This design was run with modified .lib files in place of the original ASAP7 PDK's. Gate delays, capacitances and power were changed (see the excerpt below), so these are not the results of the original ASAP7. The PDK's .lef, .gds and wire RC files are unchanged.

===== src/rtl/pwm_cap_pkg.sv =====
// Shared types and default widths for the PWM capture block.
package pwm_cap_pkg;

  localparam int CNT_WIDTH_DEF   = 32;
  localparam int PSCR_WIDTH_DEF  = 20;
  localparam int SYNC_STAGES_DEF = 2;

  typedef enum logic [1:0] {
    IDLE = 2'd0,
    ARM  = 2'd1,
    HIGH = 2'd2,
    LOW  = 2'd3
  } state_t;

endpackage


===== src/rtl/pwm_cap_edge.sv =====
// Synchronizes the asynchronous PWM input and flags its rising and falling edges.
module pwm_cap_edge #(
  parameter int SYNC_STAGES = 2
) (
  input  logic clk_i,
  input  logic rst_i,
  input  logic pwm_i,
  output logic level,
  output logic rise,
  output logic fall
);

  logic [SYNC_STAGES-1:0] sync;
  logic                   prev;

  // synchronizer chain plus a one-cycle-delayed copy of the synced level
  always_ff @(posedge clk_i) begin
    if (rst_i) begin
      sync <= '0;
      prev <= 1'b0;
    end else begin
      sync <= {sync[SYNC_STAGES-2:0], pwm_i};
      prev <= sync[SYNC_STAGES-1];
    end
  end

  assign level = sync[SYNC_STAGES-1];
  assign rise  = level & ~prev;
  assign fall  = ~level & prev;

endmodule


===== src/rtl/pwm_cap.sv =====
// PWM period / high-time capture with prescaled tick, saturation and a
// single-entry result register with valid/ready handshake.
module pwm_cap
  import pwm_cap_pkg::*;
#(
  parameter int CNT_WIDTH   = CNT_WIDTH_DEF,
  parameter int PSCR_WIDTH  = PSCR_WIDTH_DEF,
  parameter int SYNC_STAGES = SYNC_STAGES_DEF
) (
  input  logic                  clk_i,
  input  logic                  rst_i,
  input  logic                  en_i,
  input  logic [PSCR_WIDTH-1:0] pscr_i,
  input  logic                  pwm_i,
  output logic [CNT_WIDTH-1:0]  period_o,
  output logic [CNT_WIDTH-1:0]  high_o,
  output logic                  ovf_o,
  output logic                  valid_o,
  input  logic                  ready_i,
  output logic                  lost_o,
  output logic                  irq_o
);

  localparam logic [CNT_WIDTH-1:0]  CNT_MAX  = '1;
  localparam logic [PSCR_WIDTH-1:0] PSCR_ONE = PSCR_WIDTH'(1);

  function automatic logic [CNT_WIDTH-1:0] sat_add(input logic [CNT_WIDTH-1:0] a,
                                                   input logic b);
    if (a == CNT_MAX) begin
      return CNT_MAX;
    end else begin
      return a + {{(CNT_WIDTH-1){1'b0}}, b};
    end
  endfunction

  state_t                 state;
  logic [CNT_WIDTH-1:0]   cnt;
  logic [CNT_WIDTH-1:0]   high_q;
  logic                   ovf_q;
  logic [PSCR_WIDTH-1:0]  pcnt;
  logic [PSCR_WIDTH-1:0]  div;
  logic                   tick;
  logic                   level;
  logic                   rise;
  logic                   fall;
  logic [CNT_WIDTH-1:0]   cap;
  logic                   cap_full;
  logic                   new_res;
  logic [CNT_WIDTH-1:0]   res_period;
  logic [CNT_WIDTH-1:0]   res_high;
  logic                   res_ovf;

  pwm_cap_edge #(.SYNC_STAGES(SYNC_STAGES)) u_edge (
    .clk_i (clk_i),
    .rst_i (rst_i),
    .pwm_i (pwm_i),
    .level (level),
    .rise  (rise),
    .fall  (fall)
  );

  // >= rather than == so a divisor lowered mid-count still wraps at once
  assign div      = (pscr_i == '0) ? PSCR_ONE : pscr_i;
  assign tick     = (pcnt >= (div - PSCR_ONE));
  assign cap      = sat_add(cnt, tick);
  assign cap_full = (cap == CNT_MAX);

  // prescaler, realigned on every rising edge so each period starts fresh
  always_ff @(posedge clk_i) begin
    if (rst_i) begin
      pcnt <= '0;
    end else if (!en_i || rise || tick) begin
      pcnt <= '0;
    end else begin
      pcnt <= pcnt + PSCR_ONE;
    end
  end

  // a rise in HIGH or LOW closes a period; in HIGH the fall was missed
  always_comb begin
    new_res    = 1'b0;
    res_period = cap;
    res_high   = high_q;
    res_ovf    = ovf_q | cap_full;
    if (en_i && rise && level) begin
      case (state)
        HIGH: begin
          new_res  = 1'b1;
          res_high = cap;
        end
        LOW: begin
          new_res = 1'b1;
        end
        default: begin
          new_res = 1'b0;
        end
      endcase
    end else begin
      new_res = 1'b0;
    end
  end

  // capture FSM with its tick counter and the high-time snapshot
  always_ff @(posedge clk_i) begin
    if (rst_i) begin
      state  <= IDLE;
      cnt    <= '0;
      high_q <= '0;
      ovf_q  <= 1'b0;
    end else if (!en_i) begin
      state  <= IDLE;
      cnt    <= '0;
      ovf_q  <= 1'b0;
    end else begin
      case (state)
        IDLE: begin
          state <= ARM;
          cnt   <= '0;
          ovf_q <= 1'b0;
        end
        ARM: begin
          if (rise) begin
            state <= HIGH;
            cnt   <= '0;
          end
        end
        HIGH: begin
          if (rise) begin
            cnt   <= '0;
            ovf_q <= 1'b0;
          end else if (fall) begin
            state  <= LOW;
            high_q <= cap;
            cnt    <= cap;
            ovf_q  <= ovf_q | cap_full;
          end else begin
            cnt   <= cap;
            ovf_q <= ovf_q | cap_full;
          end
        end
        LOW: begin
          if (rise) begin
            state <= HIGH;
            cnt   <= '0;
            ovf_q <= 1'b0;
          end else begin
            cnt   <= cap;
            ovf_q <= ovf_q | cap_full;
          end
        end
        default: begin
          state <= IDLE;
        end
      endcase
    end
  end

  // result register: survives en_i low so a held result can still drain
  always_ff @(posedge clk_i) begin
    if (rst_i) begin
      period_o <= '0;
      high_o   <= '0;
      ovf_o    <= 1'b0;
      valid_o  <= 1'b0;
      lost_o   <= 1'b0;
      irq_o    <= 1'b0;
    end else begin
      irq_o <= 1'b0;
      if (new_res) begin
        if (!valid_o || ready_i) begin
          period_o <= res_period;
          high_o   <= res_high;
          ovf_o    <= res_ovf;
          valid_o  <= 1'b1;
          irq_o    <= 1'b1;
        end else begin
          lost_o <= 1'b1;
        end
      end else if (valid_o && ready_i) begin
        valid_o <= 1'b0;
      end
      if (state == IDLE) begin
        lost_o <= 1'b0;
      end
    end
  end

endmodule


===== config.mk =====
export PLATFORM = asap7
export DESIGN_NAME = pwm_cap
export DESIGN_NICKNAME = d
export VERILOG_FILES = /design/src/rtl/pwm_cap_pkg.sv /design/src/rtl/pwm_cap_edge.sv /design/src/rtl/pwm_cap.sv
export SDC_FILE = /design/constraint.sdc
export NUM_CORES = 1
export LEC_CHECK = 0
export ABC_AREA = 0
export BC_NLDM_LIB_FILES = /design/modified/asap7sc7p5t_AO_RVT_FF_nldm_211120.lib /design/modified/asap7sc7p5t_INVBUF_RVT_FF_nldm_220122.lib /design/modified/asap7sc7p5t_OA_RVT_FF_nldm_211120.lib /design/modified/asap7sc7p5t_SIMPLE_RVT_FF_nldm_211120.lib /design/modified/asap7sc7p5t_SEQ_RVT_FF_nldm_220123.lib
export BUFFER_PORTS_ARGS = -buffer_cell BUFx2_ASAP7_75t_R
export CAP_MARGIN = 20
export CORE_MARGIN = 3
export CORE_UTILIZATION = 30
export CORNER = BC
export CTS_BUF_LIST = BUFx8_ASAP7_75t_R
export CTS_CLUSTER_DIAMETER = 8
export DETAILED_ROUTE_END_ITERATION = 16
export GPL_TIMING_DRIVEN = 0
export SLEW_MARGIN = 20
export SYNTH_ARGS = -nofsm -noshare
export SYNTH_HDL_FRONTEND = slang
export SYNTH_SLANG_ARGS = --single-unit
export TNS_END_PERCENT = 1

===== constraint.sdc =====
# times in ps, capacitances in fF
create_clock -name clk_i -period 1160 [get_ports clk_i]
set_input_delay 232 -clock clk_i [delete_from_list [all_inputs] [get_ports clk_i]]
set_output_delay 232 -clock clk_i [all_outputs]
set_load 5 [all_outputs]

===== asap7_excerpts/config.mk =====
# Some lines of asap7/config.mk
# The design's config.mk overrides what is set with ?=.
export DONT_USE_CELLS          = *x1p*_ASAP7* *xp*_ASAP7*
export DONT_USE_CELLS          += SDF* ICG*
export IO_PLACER_H             ?= M4
export IO_PLACER_V             ?= M5
export MIN_ROUTING_LAYER       ?= M2
export MIN_CLK_ROUTING_LAYER   ?= M4
export MAX_ROUTING_LAYER       ?= M7

===== asap7_excerpts/tech.lef =====
# Some lines of asap7/lef/asap7_tech_1x_201209.lef
LAYER M1
  TYPE ROUTING ;
  DIRECTION VERTICAL ;
  PITCH 0.036 ;
  WIDTH 0.018 ;
END M1
LAYER M2
  TYPE ROUTING ;
  DIRECTION HORIZONTAL ;
  WIDTH 0.018 ;
  PITCH 0.045 0.036 ;
END M2
LAYER M3
  TYPE ROUTING ;
  DIRECTION VERTICAL ;
  PITCH 0.036 ;
  WIDTH 0.018 ;
END M3
LAYER M4
  TYPE ROUTING ;
  DIRECTION HORIZONTAL ;
  PITCH 0.048 ;
  WIDTH 0.024 ;
END M4
LAYER M5
  TYPE ROUTING ;
  DIRECTION VERTICAL ;
  PITCH 0.048 ;
  WIDTH 0.024 ;
END M5
LAYER M6
  TYPE ROUTING ;
  DIRECTION HORIZONTAL ;
  PITCH 0.064 ;
  WIDTH 0.032 ;
END M6
LAYER M7
  TYPE ROUTING ;
  DIRECTION VERTICAL ;
  PITCH 0.064 ;
  WIDTH 0.032 ;
  TYPE ROUTING ;
  DIRECTION VERTICAL ;
END M7
# Some lines of asap7/lef/asap7sc7p5t_28_R_1x_220121a.lef
SITE asap7sc7p5t
  CLASS CORE ;
  SIZE 0.054 BY 0.270 ;
END asap7sc7p5t

===== asap7_excerpts/setRC.tcl =====
# Some lines of asap7/setRC.tcl
# kohm/um and fF/um, for estimates until the routed wires are extracted.
set_layer_rc -layer M2 -resistance 4.62311E-02 -capacitance 1.84542E-01
set_layer_rc -layer M3 -resistance 3.63251E-02 -capacitance 1.53955E-01
set_layer_rc -layer M4 -resistance 2.03083E-02 -capacitance 1.89434E-01
set_layer_rc -layer M5 -resistance 1.93005E-02 -capacitance 1.71593E-01
set_layer_rc -layer M6 -resistance 1.18619E-02 -capacitance 1.76146E-01
set_layer_rc -layer M7 -resistance 1.25311E-02 -capacitance 1.47030E-01
set_wire_rc -signal -resistance 3.23151E-02 -capacitance 1.73323E-01
set_wire_rc -clock -resistance 5.13971E-02 -capacitance 1.44549E-01

===== asap7_excerpts/modified/cells.lib =====
/* modified .lib (not the original values) */
/* An excerpt, not the whole library; the values are the modified ones that the flow read. It holds,
   for a selection of cell families, the type with the most total area after synthesis (run 1). Some
   cells of the worst setup path after synthesis (run 1) are included. Some of that path's arcs have
   their delay table, with only the index points near the path's slews and loads. Of an arc's
   conditions, only those that set its delay on the path are kept. The other tables are samples, cut
   to their first index points. Units and nominal conditions, the same in each file, are given once.
   Everything else is left out. */
/* /design/modified/asap7sc7p5t_AO_RVT_FF_nldm_211120.lib (modified) */
library (asap7sc7p5t_AO_RVT_FF_nldm_211120) {
  delay_model : table_lookup;
  capacitive_load_unit (1,ff);
  leakage_power_unit : "1pW";
  time_unit : "1ps";
  voltage_unit : "1V";
  nom_voltage : 0.77;
  lu_table_template (delay_template_7x7_x1) {
    variable_1 : input_net_transition;
    variable_2 : total_output_net_capacitance;
  }
  cell (AO221x1_ASAP7_75t_R) {
    area : 0.1458;
    leakage_power () {
      value : 125.767;
    }
    pin (Y) {
      direction : output;
      function : "(A1 * A2) + (B1 * B2) + (C)";
      max_capacitance : 46.08;
    }
    pin (A1) {
      direction : input;
      capacitance : 0.492934;
    }
    pin (A2) {
      direction : input;
      capacitance : 0.460799;
    }
    pin (B1) {
      direction : input;
      capacitance : 0.536209;
    }
    pin (B2) {
      direction : input;
      capacitance : 0.505331;
    }
    pin (C) {
      direction : input;
      capacitance : 0.502347;
    }
  }
  cell (AO32x1_ASAP7_75t_R) {
    area : 0.11664;
    pin (Y) {
      direction : output;
      function : "(A1 * A2 * A3) + (B1 * B2)";
      max_capacitance : 46.08;
      timing () {
        related_pin : "B1";
        timing_sense : positive_unate;
        timing_type : combinational;
        when : "(A1 * A2 * !A3 * B2)";
        cell_fall (delay_template_7x7_x1) {
          index_1 ("20, 40, 80, 160");
          index_2 ("1.44, 2.88");
          values ( \
            "27.0153, 31.0779", \
            "32.6151, 36.6241", \
            "40.3081, 44.5293", \
            "51.4488, 55.8985" \
          );
        }
      }
    }
    pin (A1) {
      direction : input;
      capacitance : 0.522577;
    }
    pin (A2) {
      direction : input;
      capacitance : 0.441553;
    }
    pin (A3) {
      direction : input;
      capacitance : 0.486401;
    }
    pin (B1) {
      direction : input;
      capacitance : 0.456754;
    }
    pin (B2) {
      direction : input;
      capacitance : 0.416504;
    }
  }
  cell (AOI211x1_ASAP7_75t_R) {
    area : 0.17496;
    pin (Y) {
      direction : output;
      function : "(!A1 * !B * !C) + (!A2 * !B * !C)";
      max_capacitance : 46.08;
      timing () {
        related_pin : "A1";
        timing_sense : negative_unate;
        timing_type : combinational;
        cell_fall (delay_template_7x7_x1) {
          index_1 ("10, 20, 40");
          index_2 ("2.88, 5.76");
          values ( \
            "20.8395, 32.2918", \
            "22.7502, 34.2874", \
            "26.5782, 38.3211" \
          );
        }
      }
      timing () {
        related_pin : "B";
        timing_sense : negative_unate;
        timing_type : combinational;
        when : "(!A1 * A2 * !C)";
        cell_rise (delay_template_7x7_x1) {
          index_1 ("5, 10, 20");
          index_2 ("0.72, 1.44, 2.88");
          values ( \
            "9.25033, 12.0181, 17.464", \
            "10.3803, 13.1642, 18.6325", \
            "12.2346, 15.3635, 20.9513" \
          );
        }
      }
    }
    pin (A1) {
      direction : input;
      capacitance : 0.860824;
    }
    pin (A2) {
      direction : input;
      capacitance : 0.93718;
    }
    pin (B) {
      direction : input;
      capacitance : 0.916569;
    }
    pin (C) {
      direction : input;
      capacitance : 0.996099;
    }
  }
}
/* /design/modified/asap7sc7p5t_INVBUF_RVT_FF_nldm_220122.lib (modified) */
library (asap7sc7p5t_INVBUF_RVT_FF_nldm_211120) {
  lu_table_template (delay_template_7x7_x1) {
    variable_1 : input_net_transition;
    variable_2 : total_output_net_capacitance;
  }
  power_lut_template (power_template_7x7_x1) {
    variable_1 : input_transition_time;
    variable_2 : total_output_net_capacitance;
  }
  cell (BUFx2_ASAP7_75t_R) {
    area : 0.0729;
    leakage_power () {
      value : 109.593;
    }
    pin (Y) {
      direction : output;
      function : "A";
      max_capacitance : 92.16;
      internal_power () {
        related_pin : "A";
        rise_power (power_template_7x7_x1) {
          index_1 ("5, 10, 20");
          index_2 ("1.44, 2.88");
          values ( \
            "0.196017, 0.204962", \
            "0.19015, 0.197939", \
            "0.185168, 0.19061" \
          );
        }
      }
    }
    pin (A) {
      direction : input;
      capacitance : 0.4097;
    }
  }
  cell (BUFx6f_ASAP7_75t_R) {
    area : 0.1458;
    pin (Y) {
      direction : output;
      function : "A";
      max_capacitance : 184.32;
      timing () {
        related_pin : "A";
        timing_sense : positive_unate;
        timing_type : combinational;
        cell_fall (delay_template_7x7_x1) {
          index_1 ("5, 10, 20");
          index_2 ("2.88, 5.76, 11.52");
          values ( \
            "9.91278, 11.299, 13.6286", \
            "11.3603, 12.7365, 15.0832", \
            "13.9745, 15.372, 17.6758" \
          );
        }
      }
    }
    pin (A) {
      direction : input;
      capacitance : 0.946544;
    }
  }
  cell (INVx1_ASAP7_75t_R) {
    area : 0.04374;
    leakage_power () {
      value : 36.204;
    }
    pin (Y) {
      direction : output;
      function : "!A";
      max_capacitance : 46.08;
      timing () {
        related_pin : "A";
        timing_sense : negative_unate;
        timing_type : combinational;
        cell_rise (delay_template_7x7_x1) {
          index_1 ("5, 10, 20");
          index_2 ("0.72, 1.44");
          values ( \
            "4.11845, 5.68443", \
            "5.29046, 7.01793", \
            "6.94907, 9.24368" \
          );
        }
      }
    }
    pin (A) {
      direction : input;
      capacitance : 0.512787;
    }
  }
}
/* /design/modified/asap7sc7p5t_OA_RVT_FF_nldm_211120.lib (modified) */
library (asap7sc7p5t_OA_RVT_FF_nldm_211120) {
  lu_table_template (delay_template_7x7_x1) {
    variable_1 : input_net_transition;
    variable_2 : total_output_net_capacitance;
  }
  power_lut_template (power_template_7x7_x1) {
    variable_1 : input_transition_time;
    variable_2 : total_output_net_capacitance;
  }
  cell (OA211x2_ASAP7_75t_R) {
    area : 0.11664;
    leakage_power () {
      value : 169.2;
    }
    pin (Y) {
      direction : output;
      function : "(A1 * B * C) + (A2 * B * C)";
      max_capacitance : 92.16;
      internal_power () {
        related_pin : "C";
        when : "(!A1 * A2 * B)";
        rise_power (power_template_7x7_x1) {
          index_1 ("5, 10");
          index_2 ("1.44, 2.88, 5.76");
          values ( \
            "0.217684, 0.223375, 0.232133", \
            "0.215665, 0.221163, 0.229998" \
          );
        }
      }
    }
    pin (A1) {
      direction : input;
      capacitance : 0.405875;
    }
    pin (A2) {
      direction : input;
      capacitance : 0.427814;
    }
    pin (B) {
      direction : input;
      capacitance : 0.327763;
    }
    pin (C) {
      direction : input;
      capacitance : 0.335446;
    }
  }
  cell (OA221x2_ASAP7_75t_R) {
    area : 0.23328;
    pin (Y) {
      direction : output;
      function : "(A1 * B1 * C) + (A1 * B2 * C) + (A2 * B1 * C) + (A2 * B2 * C)";
      max_capacitance : 92.16;
      timing () {
        related_pin : "B1";
        timing_sense : positive_unate;
        timing_type : combinational;
        when : "(A1 * !A2 * !B2 * C)";
        cell_fall (delay_template_7x7_x1) {
          index_1 ("5, 10");
          index_2 ("1.44, 2.88");
          values ( \
            "15.1322, 17.0128", \
            "15.8268, 17.7059" \
          );
        }
      }
    }
    pin (A1) {
      direction : input;
      capacitance : 0.721346;
    }
    pin (A2) {
      direction : input;
      capacitance : 0.768757;
    }
    pin (B1) {
      direction : input;
      capacitance : 0.707044;
    }
    pin (B2) {
      direction : input;
      capacitance : 0.756735;
    }
    pin (C) {
      direction : input;
      capacitance : 0.739199;
    }
  }
}
/* /design/modified/asap7sc7p5t_SIMPLE_RVT_FF_nldm_211120.lib (modified) */
library (asap7sc7p5t_SIMPLE_RVT_FF_nldm_250407) {
  lu_table_template (delay_template_7x7) {
    variable_1 : input_net_transition;
    variable_2 : total_output_net_capacitance;
  }
  cell (AND2x2_ASAP7_75t_R) {
    area : 0.08748;
    cell_leakage_power : 79.5089;
    leakage_power () {
      value : 79.5089;
    }
    pin (Y) {
      direction : output;
      function : "(A * B)";
      max_capacitance : 92.16;
      timing () {
        related_pin : "A";
        timing_sense : positive_unate;
        timing_type : combinational;
        cell_rise (delay_template_7x7) {
          index_1 ("5, 10");
          index_2 ("1.44, 2.88, 5.76");
          values ( \
            "15.2462, 17.8568, 22.3601", \
            "16.2638, 18.8719, 23.3693" \
          );
        }
      }
    }
    pin (A) {
      direction : input;
      capacitance : 0.463732;
    }
    pin (B) {
      direction : input;
      capacitance : 0.473149;
    }
  }
  cell (NAND2x1_ASAP7_75t_R) {
    area : 0.08748;
    cell_leakage_power : 113.916;
    leakage_power () {
      value : 113.916;
    }
    pin (Y) {
      direction : output;
      function : "(!A) + (!B)";
      max_capacitance : 46.08;
      timing () {
        related_pin : "A";
        timing_sense : negative_unate;
        timing_type : combinational;
        cell_rise (delay_template_7x7) {
          index_1 ("5, 10");
          index_2 ("0.72, 1.44, 2.88");
          values ( \
            "5.27336, 6.6349, 9.28152", \
            "6.38791, 7.75758, 10.4222" \
          );
        }
      }
    }
    pin (A) {
      direction : input;
      capacitance : 1.02503;
    }
    pin (B) {
      direction : input;
      capacitance : 1.02652;
    }
  }
  cell (NOR2x1_ASAP7_75t_R) {
    area : 0.08748;
    cell_leakage_power : 36.2396;
    leakage_power () {
      value : 36.2396;
    }
    pin (Y) {
      direction : output;
      function : "(!A * !B)";
      max_capacitance : 46.08;
    }
    pin (A) {
      direction : input;
      capacitance : 0.969602;
    }
    pin (B) {
      direction : input;
      capacitance : 0.982729;
    }
  }
  cell (NOR3x1_ASAP7_75t_R) {
    area : 0.16038;
    pin (Y) {
      direction : output;
      function : "(!A * !B * !C)";
      max_capacitance : 46.08;
      timing () {
        related_pin : "C";
        timing_sense : negative_unate;
        timing_type : combinational;
        cell_rise (delay_template_7x7) {
          index_1 ("10, 20");
          index_2 ("2.88, 5.76");
          values ( \
            "14.0402, 20.804", \
            "15.7683, 22.5592" \
          );
        }
      }
    }
    pin (A) {
      direction : input;
      capacitance : 1.27735;
    }
    pin (B) {
      direction : input;
      capacitance : 1.24288;
    }
    pin (C) {
      direction : input;
      capacitance : 1.20791;
    }
  }
  cell (OR3x1_ASAP7_75t_R) {
    area : 0.08748;
    cell_leakage_power : 120.859;
    leakage_power () {
      value : 120.859;
    }
    pin (Y) {
      direction : output;
      function : "(A) + (B) + (C)";
      max_capacitance : 46.08;
    }
    pin (A) {
      direction : input;
      capacitance : 0.496808;
    }
    pin (B) {
      direction : input;
      capacitance : 0.466022;
    }
    pin (C) {
      direction : input;
      capacitance : 0.491164;
    }
  }
  cell (OR4x1_ASAP7_75t_R) {
    area : 0.10206;
    pin (Y) {
      direction : output;
      function : "(A) + (B) + (C) + (D)";
      max_capacitance : 46.08;
      timing () {
        related_pin : "D";
        timing_sense : positive_unate;
        timing_type : combinational;
        cell_fall (delay_template_7x7) {
          index_1 ("5, 10");
          index_2 ("0.72, 1.44, 2.88");
          values ( \
            "20.3819, 22.6841, 26.4497", \
            "21.0179, 23.3184, 27.08" \
          );
        }
      }
    }
    pin (A) {
      direction : input;
      capacitance : 0.499267;
    }
    pin (B) {
      direction : input;
      capacitance : 0.46637;
    }
    pin (C) {
      direction : input;
      capacitance : 0.465374;
    }
    pin (D) {
      direction : input;
      capacitance : 0.479137;
    }
  }
  cell (XNOR2x2_ASAP7_75t_R) {
    area : 0.16038;
    cell_leakage_power : 157.452;
    leakage_power () {
      value : 157.452;
    }
    pin (Y) {
      direction : output;
      function : "(A * B) + (!A * !B)";
      max_capacitance : 92.16;
      timing () {
        related_pin : "A";
        timing_sense : non_unate;
        timing_type : combinational;
        cell_rise (delay_template_7x7) {
          index_1 ("5, 10, 20");
          index_2 ("1.44, 2.88");
          values ( \
            "20.5279, 22.7727", \
            "21.6718, 23.9219", \
            "23.6738, 25.921" \
          );
        }
      }
    }
    pin (A) {
      direction : input;
      capacitance : 1.09306;
    }
    pin (B) {
      direction : input;
      capacitance : 1.02448;
    }
  }
}
/* /design/modified/asap7sc7p5t_SEQ_RVT_FF_nldm_220123.lib (modified) */
library (asap7sc7p5t_SEQ_RVT_FF_nldm_220123) {
  lu_table_template (delay_template_7x7) {
    variable_1 : input_net_transition;
    variable_2 : total_output_net_capacitance;
  }
  power_lut_template (passive_power_template_7x1) {
    variable_1 : input_transition_time;
  }
  cell (DFFHQNx1_ASAP7_75t_R) {
    area : 0.2916;
    leakage_power () {
      value : 162.754;
    }
    pin (QN) {
      direction : output;
      function : "IQN";
      max_capacitance : 46.08;
      timing () {
        related_pin : "CLK";
        timing_sense : non_unate;
        timing_type : rising_edge;
        cell_rise (delay_template_7x7) {
          index_1 ("5, 10");
          index_2 ("0.72, 1.44, 2.88");
          values ( \
            "33.0798, 36.3445, 41.6822", \
            "34.6212, 37.8469, 43.1908" \
          );
        }
      }
    }
    pin (CLK) {
      direction : input;
      capacitance : 0.485469;
      internal_power () {
        when : "(!D * !QN)";
        fall_power (passive_power_template_7x1) {
          index_1 ("5, 10");
          values ( \
            "0.715339, 0.709565" \
          );
        }
      }
    }
    pin (D) {
      direction : input;
      capacitance : 0.577855;
    }
    ff (IQN,IQNN) {
      clocked_on : "CLK";
      next_state : "!D";
    }
  }
}

(results with the modified .lib)
# Yosys cells after proc, flatten, opt, wreduce, memory -nomap -nowiden

Cells that the tools add are included.

Register bits: 158
Output and inout port bits: 68
Logic and storage cells: 78

Order comparisons: 1
Equality and inequality tests: 10
Reduce and logical (&&, ||, !) cells: 23
Mux-type cells: 19
$add $sub $neg: 3
Bitwise gates (word level): 9

Operators with widths:

| kind                  | number |
|---|---|
| $mux 32               | 5 |
| $pmux 32 s3           | 1 |
| $eq 32x32->1 const B  | 2 |
| $add 32x1->32         | 1 |
| $add 20x1->20 const B | 1 |
| $ge 20x20->1          | 1 |
| $logic_not 20->1      | 1 |
| $mux 20               | 1 |
| $sub 20x1->20 const B | 1 |
| $reduce_or 2->1       | 6 |
| $mux 1                | 7 |
| $mux 2                | 3 |
| $ne 2x2->1 const B    | 3 |
| $not 1->1             | 6 |
| $pmux 2 s3            | 1 |
| $reduce_and 2->1      | 3 |
| $eq 2x2->1 const B    | 2 |
| $ne 2x1->1 const B    | 2 |
| $reduce_and 4->1      | 1 |
| $reduce_bool 2->1     | 2 |
| $logic_and 1x1->1     | 3 |
| $logic_or 1x1->1      | 3 |
| $reduce_and 3->1      | 1 |
| $and 1x1->1           | 2 |
| other kinds (5)       | 6 |

# Longest topological paths before layout

Gate-level depths: netlist (run 1).

Word-level depth: 10
Depth in mapped cells: 20

# Cells and area by module

A second synthesis (run 1) with hierarchy kept.

Cell total of the unflattened synthesis: 1124
Area total of the unflattened synthesis: 135.769 um^2

Modules (own cells, without submodules):

| module       | area an instance (um^2) | times used | cells an instance |
|---|---|---|---|
| pwm_cap      | 134.253                 | 1          | 1114 |
| pwm_cap_edge | 1.516                   | 1          | 10 |

# Worst setup path after synthesis (run 1)

OpenSTA, ideal clock, no wires.

Kind: input port to flip-flop
Start point: in pscr_i[7]
End point: reg ovf_q
Stages: 17
Slack: 603.9 ps
Required time: 1146.0 ps
Buffers on the path: 3
Arrival: 542.1 ps
Cell sequence: BUFx6f > OR4x1 > NOR3x1 > AOI211x1 > AO32x1 > OR3x1 > OR5x1 > OA33x2 > OA221x2 > BUFx6f > BUFx12f > OR5x1 > OA211x2 > OR4x1 > OR5x1 > OA31x2 > AOI211x1

Cells in the longest elaborated chain, start to end: 10

Ends and longest elaborated chain:

| item                 | line                                           | source |
|---|---|---|
| from (decl)          | pwm_cap.sv:13                                  | `input logic [PSCR_WIDTH-1:0] pscr_i,` |
| $logic_not 20->1     | pwm_cap.sv:63                                  | `assign div = (pscr_i == '0) ? PSCR_ONE : pscr_i;` |
| $mux 20 (*)          | pwm_cap.sv:63                                  |  |
| $sub 20x1->20 (*)    | pwm_cap.sv:64                                  | `assign tick = (pcnt >= (div - PSCR_ONE));` |
| $ge 20x20->1 (*)     | pwm_cap.sv:64                                  |  |
| $add 32x1->32 (*)    | pwm_cap.sv:32                                  | `return a + {{(CNT_WIDTH-1){1'b0}}, b};` |
| $mux 32 (*)          | pwm_cap.sv:29                                  | `if (a == CNT_MAX) begin` |
| $eq 32x32->1 (*)     | pwm_cap.sv:66                                  | `assign cap_full = (cap == CNT_MAX);` |
| $or 1x1->1 (*)       | pwm_cap.sv:135, pwm_cap.sv:138, pwm_cap.sv:148 |  |
| $mux 1 (*)           | pwm_cap.sv:142                                 | `if (rise) begin` |
| $pmux 1 s2 (*)       | pwm_cap.sv:115                                 | `case (state)` |
| to (signal assigned) | pwm_cap.sv:135                                 | `ovf_q <= ovf_q \| cap_full;` |
| to (signal assigned) | pwm_cap.sv:138                                 | `ovf_q <= ovf_q \| cap_full;` |
| to (signal assigned) | pwm_cap.sv:148                                 | `ovf_q <= ovf_q \| cap_full;` |
| to (decl)            | pwm_cap.sv:39                                  | `logic ovf_q;` |

Mark *: on every way between the ends. The rest lies on a longest branch, timed or not.
A chain may end at the register's enable or synchronous reset.

# Final worst setup path (run 1)

Start point: in pscr_i[11]
End point: reg ovf_q

Same word-level chain as after synthesis.

# Cells and area after synthesis (run 1), for the excerpt's cell types

Cells by type:

| cell             | number | area (um^2) |
|---|---|---|
| DFFHQNx1         | 158    | 46.073 |
| BUFx2            | 138    | 10.060 |
| OA211x2          | 68     | 7.932 |
| NAND2x1          | 75     | 6.561 |
| INVx1            | 124    | 5.424 |
| OR3x1            | 62     | 5.424 |
| AND2x2           | 56     | 4.899 |
| NOR2x1           | 56     | 4.899 |
| AO221x1          | 29     | 4.228 |
| XNOR2x2          | 20     | 3.208 |
| OR4x1            | 23     | 2.347 |
| AOI211x1         | 8      | 1.400 |
| NOR3x1           | 7      | 1.123 |
| OA221x2          | 2      | 0.467 |
| BUFx6f           | 3      | 0.437 |
| AO32x1           | 3      | 0.350 |
| other types (19) | 250    | 28.912 |
| total            | 1082   | 133.742 |

# Worst setup path after synthesis (run 1), arc by arc

OpenSTA, ideal clock, no wires.

Kind: input port to flip-flop
Input arrival: 232.0 ps

Arcs:

| cell     | pins    | transitions  | slew at the input (ps) | load capacitance (fF) | cell delay (ps) |
|---|---|---|---|---|---|
| BUFx6f   | A -> Y  | fall -> fall | 0.0                    | 5.60                  | 9.8 |
| OR4x1    | D -> Y  | fall -> fall | 6.9                    | 2.53                  | 25.8 |
| NOR3x1   | C -> Y  | fall -> rise | 15.2                   | 3.28                  | 15.9 |
| AOI211x1 | A1 -> Y | rise -> fall | 23.3                   | 3.36                  | 25.3 |
| AO32x1   | B1 -> Y | fall -> fall | 40.1                   | 1.70                  | 33.4 |
| OR3x1    | C -> Y  | fall -> fall | 13.6                   | 0.40                  | 16.1 |
| OR5x1    | D -> Y  | fall -> fall | 5.6                    | 0.45                  | 23.9 |
| OA33x2   | B2 -> Y | fall -> fall | 7.8                    | 0.70                  | 16.5 |
| OA221x2  | B1 -> Y | fall -> fall | 6.7                    | 0.94                  | 14.7 |
| BUFx6f   | A -> Y  | fall -> fall | 5.9                    | 7.87                  | 12.4 |
| BUFx12f  | A -> Y  | fall -> fall | 8.6                    | 7.95                  | 12.0 |
| OR5x1    | C -> Y  | fall -> fall | 6.4                    | 0.32                  | 22.6 |
| OA211x2  | B -> Y  | fall -> fall | 7.3                    | 0.48                  | 16.3 |
| OR4x1    | D -> Y  | fall -> fall | 5.9                    | 0.40                  | 19.5 |
| OR5x1    | C -> Y  | fall -> fall | 6.6                    | 0.73                  | 24.1 |
| OA31x2   | A1 -> Y | fall -> fall | 9.1                    | 1.94                  | 12.7 |
| AOI211x1 | B -> Y  | fall -> rise | 7.4                    | 0.58                  | 9.2 |

Arrival: 542.1 ps
Required time: 1146.0 ps
Slack: 603.9 ps

(results with the modified .lib)
==> results.py, run 1 <==
metrics = {
    "outcome": {
        "status": "finished clean",
    },
    "die": {
        "start_util_pct": 30.5,
        "io_pins": 93,
        "die_h_um": 27.1,
        "row_count": 77,
        "core-area_sq_um": 438,
        "die_w_um": 27.1,
        "dieArea_sq_um": 735,
    },
    "cts": {
        "clock-sinks": 158,
        "clock_latency_ps": 42,
        "clk_pin_slew_ps": 12,
        "hold_buffers": 0,
        "numCtsBuffers": 17,
        "post_cts_resize_count": 0,
        "clockRootBuffer": "BUFx8",
        "cts_tree": "built",
        "postCtsSetupBuffers": 0,
        "cts_buffer_depth": 2,
        "htreeDepth": 4,
    },
    "routing": {
        "drc": 0,
        "drtPass1Iterations": 4,
        "ant_nets": 0,
        "drtIter0Drc": 216,
        "vias_per_cell": 7.43,
        "drt-total-wl_um": 3590,
        "routedWlPerCell_um": 2.65,
        "via_count": 10080,
    },
    "sta": {
        "clock.fmax_mhz": 1800,
        "final_hold_viol_count": 0,
        "setup_viol": 0,
        "worstMarginPinSlew_ps": 45.6,
        "setup_tns_ps": 0,
        "rsz0062_at_grt": "no",
        "fin_worst_skew_ps": 3.56,
        "layout_worst_path_cycle_share_pct": 47.9,
        "slew_viol_final": 0,
        "min_period_ps": 556,
        "slew_headroom_pct": 85.8,
    },
    "global_route": {
        "grt_pass1_wl_um": 5210,
        "grt_max_degree": 17,
        "grt_pass1_vias": 8872,
        "track_usage_pct": 5.73,
        "grt_overflow_total": 0,
    },
    "logic_synthesis": {
        "synth_compound_area_share_pct": 25.5,
        "synthSimpleGateAreaFrac_pct": 24.3,
        "synth_comb_area_leader": "compound AO/OA/AOI/OAI gates",
        "synth_cell_types": 35,
        "synth.top_cell.area_share_pct": 34.4,
        "synth.area.top_cells": "DFFHQNx1 (34%), BUFx2 (7.5%), OA211x2 (5.9%)",
        "synthAdderAreaFrac_pct": 0,
        "synth_flop_cell": "DFFHQNx1",
        "yosys.area.top_type": "DFFHQNx1",
        "ys_ff_latch": 158,
        "yosysMostFrequentCell": "DFFHQNx1",
        "synth_async_sr_flop_share_pct": 0,
        "ys_top_cells_by_count": "DFFHQNx1 (158), BUFx2 (138), INVx1 (124)",
        "synth_area_sq_um": 134,
        "postSynthNetCount": 1107,
        "synth_xor_area_share_pct": 3.60,
        "synth_seq_area_share_pct": 34.4,
        "synthCells": 1082,
        "postSynthAreaPerCell_sq_um": 0.124,
        "ys_warn_count": 1,
    },
    "setup_path": {
        "crit_top_cell": "OR5x1",
        "cp-start-kind": "primary input",
        "worstPathArrival_ps": 586,
        "crit_path_max_fanout": 10,
        "cp_slowest_cell": "AO21x1",
        "worstPathRequired_ps": 1190,
        "slowest_delay_ps": 32,
        "path_buf_inv": 4,
        "endpoint_kind": "flop",
        "crit_path_cell_trace": "BUFx2 -> OR4x1 -> OR3x1 -> OR5x1 -> OR2x2 -> BUFx6f -> AND3x1 -> OR5x1 -> OR5x1 -> OA221x2 -> BUFx6f -> BUFx2 -> AO21x1 -> OR4x1 -> OR5x1 -> OA31x2 -> AOI211x1",
        "critical_path_class": "primary input to flop",
        "path_delay_family": "simple AND/OR/NAND/NOR gates",
        "r2r_slack_ps": 826,
    },
    "cells_and_area": {
        "layout.cells.non_filler": 1356,
        "n_fill_cell": 2132,
        "final_layout_size_suffix_gt1_share_pct": 42.2,
        "num_antenna_cells": 0,
        "syn_to_final_growth_pct": 12.2,
        "fin_nets": 1214,
    },
    "placed_design": {
        "place_congestion": 0.592,
        "dp_cells": 1324,
        "io_buffers": 88,
        "hpwl_um": 2770,
    },
    "flow_run": {
        "max_cap_viol_count": 0,
    },
    "worst_hold_path": {
        "hold_class": "flop to flop",
    },
    "power": {
        "vdd_drop_max_mv": 0.885,
        "p_per_area_mw_per_mm2": 2460,
        "p_leak_nw": 128,
    },
}
==> cell usage in the layout, fill, tap and decap left out, types with 6 or more instances in the layout <==
master	count
BUFx2	226
OAI21x1	20
NOR2x1	56
AO21x1	18
OA21x2	51
OR3x1	62
OA31x2	6
AND2x2	56
AO221x1	29
XOR2x2	10
AOI211x1	8
NOR3x1	7
INVx1	124
AND3x1	32
AOI21x1	21
OA211x2	68
NAND2x1	75
OR5x1	15
OR4x1	23
BUFx8	17
OAI22x1	34
DFFHQNx1	158
XNOR2x2	20
OR2x2	28
==> state kept, by name, indices dropped and copies added, names as in the netlist, 2 cells and up <==
| register | count |
|---|---|
| state | 2 |
| period_o | 32 |
| cnt | 32 |
| pcnt | 20 |
| high_o | 32 |
| u_edge.sync | 2 |
| high_q | 32 |
==> where the power goes <==
group	total (mW)	internal [mW]	switching [mW]
combinational	0.0188	0.00718	0.0115
clock	0.149	0.0646	0.0841
sequential	0.202	0.202	0.000382
==> metal layers <==
layer / vias up / global-route usage [%] / wire length (um)
M7: - / 0 / 0
M2: 5506 / 12.6 / 1400
M4: 98 / 2.23 / 357
M3: 601 / 11.3 / 1690
M5: 3 / 1.69 / 135
M6: 0 / 0 / 3
M1: 3872 / - / -
==> kinds of logic after synthesis <==
group | count (synthesis)
buffers and inverters | 267
and+or+nand+nor | 356
AOI/OAI and AO/OA | 271
xor gates and xnor gates | 30
DFF | 158
==> worst paths after layout <==
kind | start | end | cells after the start
setup reg to reg | pcnt[19] | ovf_q | 14
hold / removal | u_edge.sync[0] | u_edge.sync[1] | 1
setup / recovery | pscr_i[11] | ovf_q | 17
hold reg to reg | u_edge.sync[0] | u_edge.sync[1] | 1
==> final cells by class <==
type                       instances  area [sq um]  area share [%]
buffer                           143          10.8            7.23
clock buffer                      17          2.97            1.98
clock inverter                    15          2.45            1.63
inverter                         124          5.42            3.61
multi-input combinational        657          71.4            47.6
sequential                       158          46.1            30.7
tap                              154          4.49            2.99
timing repair buffer              88          6.42            4.27
==> through the flow <==
stage	util [%]	area (sq um)	setup slack, ps	power [mW]	hold slack [ps]
floorplan	-	134	604	0.222	30.7
global placement	33.0	145	568	0.227	31.7
detailed placement	33.0	145	567	0.228	31.3
CTS	34.3	150	610	0.373	32.5
global route	34.3	150	597	0.379	33.0
finish	34.3	150	604	0.370	32.5
(Power assumes the default switching activity.)
==> run 2, diff against run 1 <==
ABC_AREA = 1   (was 0)
clock period = 560 ps   (was 1160 ps; I/O delays follow)
(results with the modified .lib)
==> results.py, run 2 <==
metrics = {
    "cells_and_area": {
        "n_fill_cell": 2364,
        "syn_to_final_growth_pct": 10.9,
        "fin_nets": 1484,
        "layout.cells.non_filler": 1634,
        "layout_common_cells": "INVx1 (312), AO21x1 (198), NAND2x1 (194)",
        "final_common_cell": "INVx1",
        "num_antenna_cells": 0,
        "multi_input_area_sq_um": 80.5,
        "seqCellArea_sq_um": 46.1,
        "final_layout_size_suffix_gt1_share_pct": 16.5,
    },
    "setup_path": {
        "critical_path_class": "primary input to flop",
        "worstPathArrival_ps": 413,
        "endpoint_kind": "flop",
        "slowest_delay_ps": 28,
        "cp_slowest_cell": "AOI21x1",
        "path_buf_inv": 7,
        "cp-start-kind": "primary input",
        "path_delay_family": "simple AND/OR/NAND/NOR gates",
        "r2r_slack_ps": 262,
        "worstPathRequired_ps": 594,
        "crit_path_max_fanout": 7,
    },
    "die": {
        "io_pins": 93,
        "core-area_sq_um": 483,
        "die_w_um": 28.1,
        "start_util_pct": 30.4,
        "row_count": 81,
        "die_h_um": 28.1,
        "dieArea_sq_um": 792,
    },
    "placed_design": {
        "place_congestion": 0.591,
        "preCtsSetupSlack_ps": 137,
        "dp_cells": 1602,
        "hpwl_um": 2760,
        "io_buffers": 86,
    },
    "cts": {
        "htreeDepth": 4,
        "hold_buffers": 0,
        "clock_latency_ps": 42,
        "post_cts_resize_count": 0,
        "numCtsBuffers": 17,
        "cts_tree": "built",
        "postCtsSetupBuffers": 0,
        "cts_buffer_depth": 2,
        "clk_pin_slew_ps": 12,
        "clock-sinks": 158,
        "clockRootBuffer": "BUFx8",
    },
    "logic_synthesis": {
        "synth_area_sq_um": 147,
        "yosys.area.top_type": "DFFHQNx1",
        "synth.top_cell.area_share_pct": 31.3,
        "postSynthAreaPerCell_sq_um": 0.109,
        "synth_flop_cell": "DFFHQNx1",
        "synth.area.top_cells": "DFFHQNx1 (31%), AO21x1 (12%), NAND2x1 (12%)",
        "yosysMostFrequentCell": "INVx1",
        "synth_async_sr_flop_share_pct": 0,
        "synthCells": 1354,
        "synth_cell_types": 36,
        "ys_warn_count": 1,
        "postSynthNetCount": 1379,
        "ys_top_cells_by_count": "INVx1 (310), AO21x1 (198), NAND2x1 (194)",
        "synth_seq_area_share_pct": 31.3,
        "ys_ff_latch": 158,
    },
    "routing": {
        "via_count": 10604,
        "drtPass1Iterations": 3,
        "routedWlPerCell_um": 2.04,
        "ant_nets": 0,
        "drc": 0,
        "vias_per_cell": 6.49,
        "drtIter0Drc": 183,
        "drt-total-wl_um": 3340,
    },
    "global_route": {
        "grtUsagem4_pct": 1.77,
        "grt_pass1_wl_um": 5220,
        "m2_usage_pct": 11.9,
        "grt_pass1_vias": 9805,
        "m3_usage_pct": 9.88,
        "track_usage_pct": 5.09,
        "grt_max_degree": 17,
        "grt_overflow_total": 0,
        "busiest_layer": "M2",
    },
    "sta": {
        "worstMarginPinSlew_ps": 71.9,
        "layout_worst_path_cycle_share_pct": 67.8,
        "rsz0062_at_grt": "no",
        "final_hold_viol_count": 0,
        "min_period_ps": 379,
        "final.setup.worst_slack_ps": 181,
        "setup_tns_ps": 0,
        "slew_headroom_pct": 77.5,
        "slew_viol_final": 0,
        "clock.fmax_mhz": 2640,
        "hold_slack_ps": 34.0,
        "fin_worst_skew_ps": 4.22,
        "setup_viol": 0,
    },
    "power": {
        "p_per_area_mw_per_mm2": 4670,
        "power_uw": 760,
        "p_leak_nw": 135,
        "vdd_drop_max_mv": 3.17,
    },
    "flow_run": {
        "max_cap_viol_count": 0,
    },
    "worst_hold_path": {
        "hold_class": "flop to flop",
    },
    "outcome": {
        "status": "finished clean",
    },
}
==> run 2: changes by cell type after synthesis, sizes merged, moves of 68 or more <==
cell	change
NAND2	+127
INV	+200
OA211	-68
BUF	-75
AO21	+180
OAI21	+113
==> run 2: where the power goes <==
| part | leakage [nW] | switching, mW | total [mW] | internal [mW] |
|---|---|---|---|---|
| clock network | 4.45 | 0.164 | 0.295 | 0.131 |
| logic | 103 | 0.0324 | 0.0459 | 0.0133 |
| registers | 28.1 | 0.000595 | 0.419 | 0.419 |
==> run 2: kinds of logic (layout without fill, tap and decap cells) <==
group | count (synthesis) | in the layout | synth area share, %
DFF | 158 | 158 | 31.3
and+or+nand+nor | 394 | 394 | 26.0
AOI/OAI and AO/OA | 407 | 407 | 28.4
buffers and inverters | 392 | 510 | 13.9
xor gates and xnor gates | 3 | 3 | 0.327
==> run 2: per-layer routing <==
metal / up-vias / wire length, um
M6: 0 / 0
M5: 0 / 83
M4: 65 / 247
M7: - / 0
M1: 4439 / -
M3: 398 / 1560
M2: 5702 / 1450
==> run 2: cell type report <==
type,count,area share [%]
Tap cell,162,2.90
Clock inverter,15,1.23
Multi-Input combinational cell,804,49.4
Inverter,324,8.84
Sequential cell,158,28.3
Timing Repair Buffer,86,3.85
Buffer,68,3.72
Clock buffer,17,1.83
==> run 2: worst paths after layout <==
check	cells past startpoint	endpoint	start
max	29	ovf_o	pscr_i[11]
min	1	u_edge.sync[1]	u_edge.sync[0]
max reg2reg	19	pcnt[19]	pcnt[1]
min reg2reg	1	u_edge.sync[1]	u_edge.sync[0]
==> run 2: metrics by stage <==
stage	util, %	instance area (sq um)
finish	33.7	163
global route	33.7	163
CTS	33.7	163
detailed placement	32.7	158
global placement	32.7	158
floorplan	-	147
==> run 3, diff against run 2 <==
ABC_AREA = 0   (was 1)
clock period = 375 ps   (was 560 ps; I/O delays follow)
(results with the modified .lib)
==> results.py, run 3 (synthesized netlist as in run 1, its figures left out) <==
metrics = {
    "placed_design": {
        "place_congestion": 0.579,
        "preCtsSetupSlack_ps": -57.5,
        "dp_cells": 1324,
        "hpwl_um": 2800,
        "placed_area_sq_um": 145,
        "io_buffers": 88,
    },
    "power": {
        "pwr-share-comb_pct": 5.3,
        "p_leak_nw": 132,
        "sw_frac_of_total_pct": 25.1,
        "p_clk_share_pct": 39.1,
        "seqPwrFrac_pct": 55.6,
        "vdd_drop_max_mv": 2.94,
        "intPower_uw": 844,
        "power_mw": 1.13,
        "switchingPower_uw": 282,
        "p_per_area_mw_per_mm2": 7450,
    },
    "setup_path": {
        "cp-start-kind": "primary input",
        "critical_path_class": "primary input to flop",
        "worstPathRequired_ps": 404,
        "worstPathArrival_ps": 401,
        "crit_path_max_fanout": 10,
        "endpoint_kind": "flop",
    },
    "sta": {
        "setup_tns_ps": 0,
        "fin_worst_skew_ps": 3.81,
        "worstMarginPinSlew_ps": 42.9,
        "final.setup.worst_slack_ps": 3.58,
        "clock.fmax_mhz": 2690,
        "min_period_ps": 371,
        "setup_viol": 0,
        "slew_viol_final": 0,
        "layout_worst_path_cycle_share_pct": 99.0,
        "slew_headroom_pct": 86.6,
        "hold_slack_ps": 32.1,
        "final_hold_viol_count": 0,
    },
    "cts": {
        "numCtsBuffers": 17,
        "clk_pin_slew_ps": 13,
        "clockRootBuffer": "BUFx8",
        "htreeDepth": 4,
        "clock_latency_ps": 41,
        "cts_tree": "built",
        "hold_buffers": 0,
        "cts_buffer_depth": 2,
        "clock-sinks": 158,
    },
    "routing": {
        "routedWlPerCell_um": 2.63,
        "drtPass1Iterations": 4,
        "ant_nets": 0,
        "vias_per_cell": 7.35,
        "drtIter0Drc": 250,
        "drt-total-wl_um": 3620,
        "drc": 0,
        "via_count": 10102,
    },
    "cells_and_area": {
        "final_common_cell": "BUFx2",
        "num_antenna_cells": 0,
        "layout_common_cells": "BUFx2 (222), DFFHQNx1 (158), INVx1 (126)",
        "finalCoreUtilization_pct": 34.5,
        "fin_nets": 1233,
        "layout.cells.non_filler": 1375,
        "final_area_sq_um": 151,
        "final_layout_size_suffix_gt1_share_pct": 43.2,
        "n_fill_cell": 2135,
        "syn_to_final_growth_pct": 13.1,
    },
    "global_route": {
        "grt_overflow_total": 0,
        "track_usage_pct": 5.78,
        "grt_pass1_wl_um": 5250,
        "grt_pass1_vias": 8852,
        "grt_max_degree": 17,
    },
    "die": {
        "die_h_um": 27.1,
        "die_w_um": 27.1,
        "dieArea_sq_um": 735,
        "io_pins": 93,
        "row_count": 77,
        "start_util_pct": 30.5,
        "core-area_sq_um": 438,
    },
    "worst_hold_path": {
        "hold_class": "flop to flop",
    },
    "outcome": {
        "status": "finished clean",
    },
    "flow_run": {
        "max_cap_viol_count": 0,
    },
}
## run 3: cell count changes in the layout (fill, tap and decap cells not counted), sizes merged, moves of 61 or more
| cell | before | now |
|---|---|---|
| AO21 | 198 | 18 |
| BUF | 171 | 267 |
| INV | 336 | 138 |
| NAND2 | 202 | 75 |
| OA211 | 0 | 68 |
| OAI21 | 133 | 20 |
| OR3 | 1 | 62 |
## run 3: worst paths after layout
kind	from	to	slack [ps]	cells after the start
min	u_edge.sync[0]	u_edge.sync[1]	32	1
max reg2reg	pcnt[19]	ovf_q	49	14
max	pscr_i[9]	ovf_q	4	16
min reg2reg	u_edge.sync[0]	u_edge.sync[1]	32	1
## run 3: cell type report
type	count	area (sq um)	share of cell area [%]
tap	154	4.49	2.97
multi-input combinational	657	71.6	47.3
clock inverter	15	1.56	1.03
timing repair buffer	109	8.41	5.56
buffer	141	10.7	7.07
clock buffer	17	2.97	1.97
sequential	158	46.1	30.5
inverter	124	5.42	3.59
## run 3: power groups by stage
stage | clock (mW) | combinational (mW) | sequential (mW)
floorplan | 0 | 0.0427 | 0.646
global placement | 0 | 0.0578 | 0.646
detailed placement | 0 | 0.0583 | 0.646
CTS | 0.448 | 0.0586 | 0.627
global route | 0.465 | 0.0623 | 0.626
finish | 0.441 | 0.0595 | 0.626
## run 3: timing repair
action,CTS,global route
setup buffers,9,12
pin swaps,5,19
gates resized for setup,3,4
endpoints found under the setup margin,3,6
## run 3: metal layers
metal	wire (um)	global-route usage, %
M3	1700	11.3
M7	0	0
M4	354	2.17
M2	1440	13.0
M5	124	1.63
M6	0	0
## run 3: worst max-delay path: stages
cell,delay (ps)
BUFx2,12
OR4x1,22
OR3x1,21
OR5x1,25
OR5x1,25
OA211x2,17
OR5x1,22
OR5x1,26
OA221x2,21
BUFx2,27
OA21x2,15
OA21x2,15
OR4x1,18
OR5x1,27
OA31x2,14
AOI211x1,10
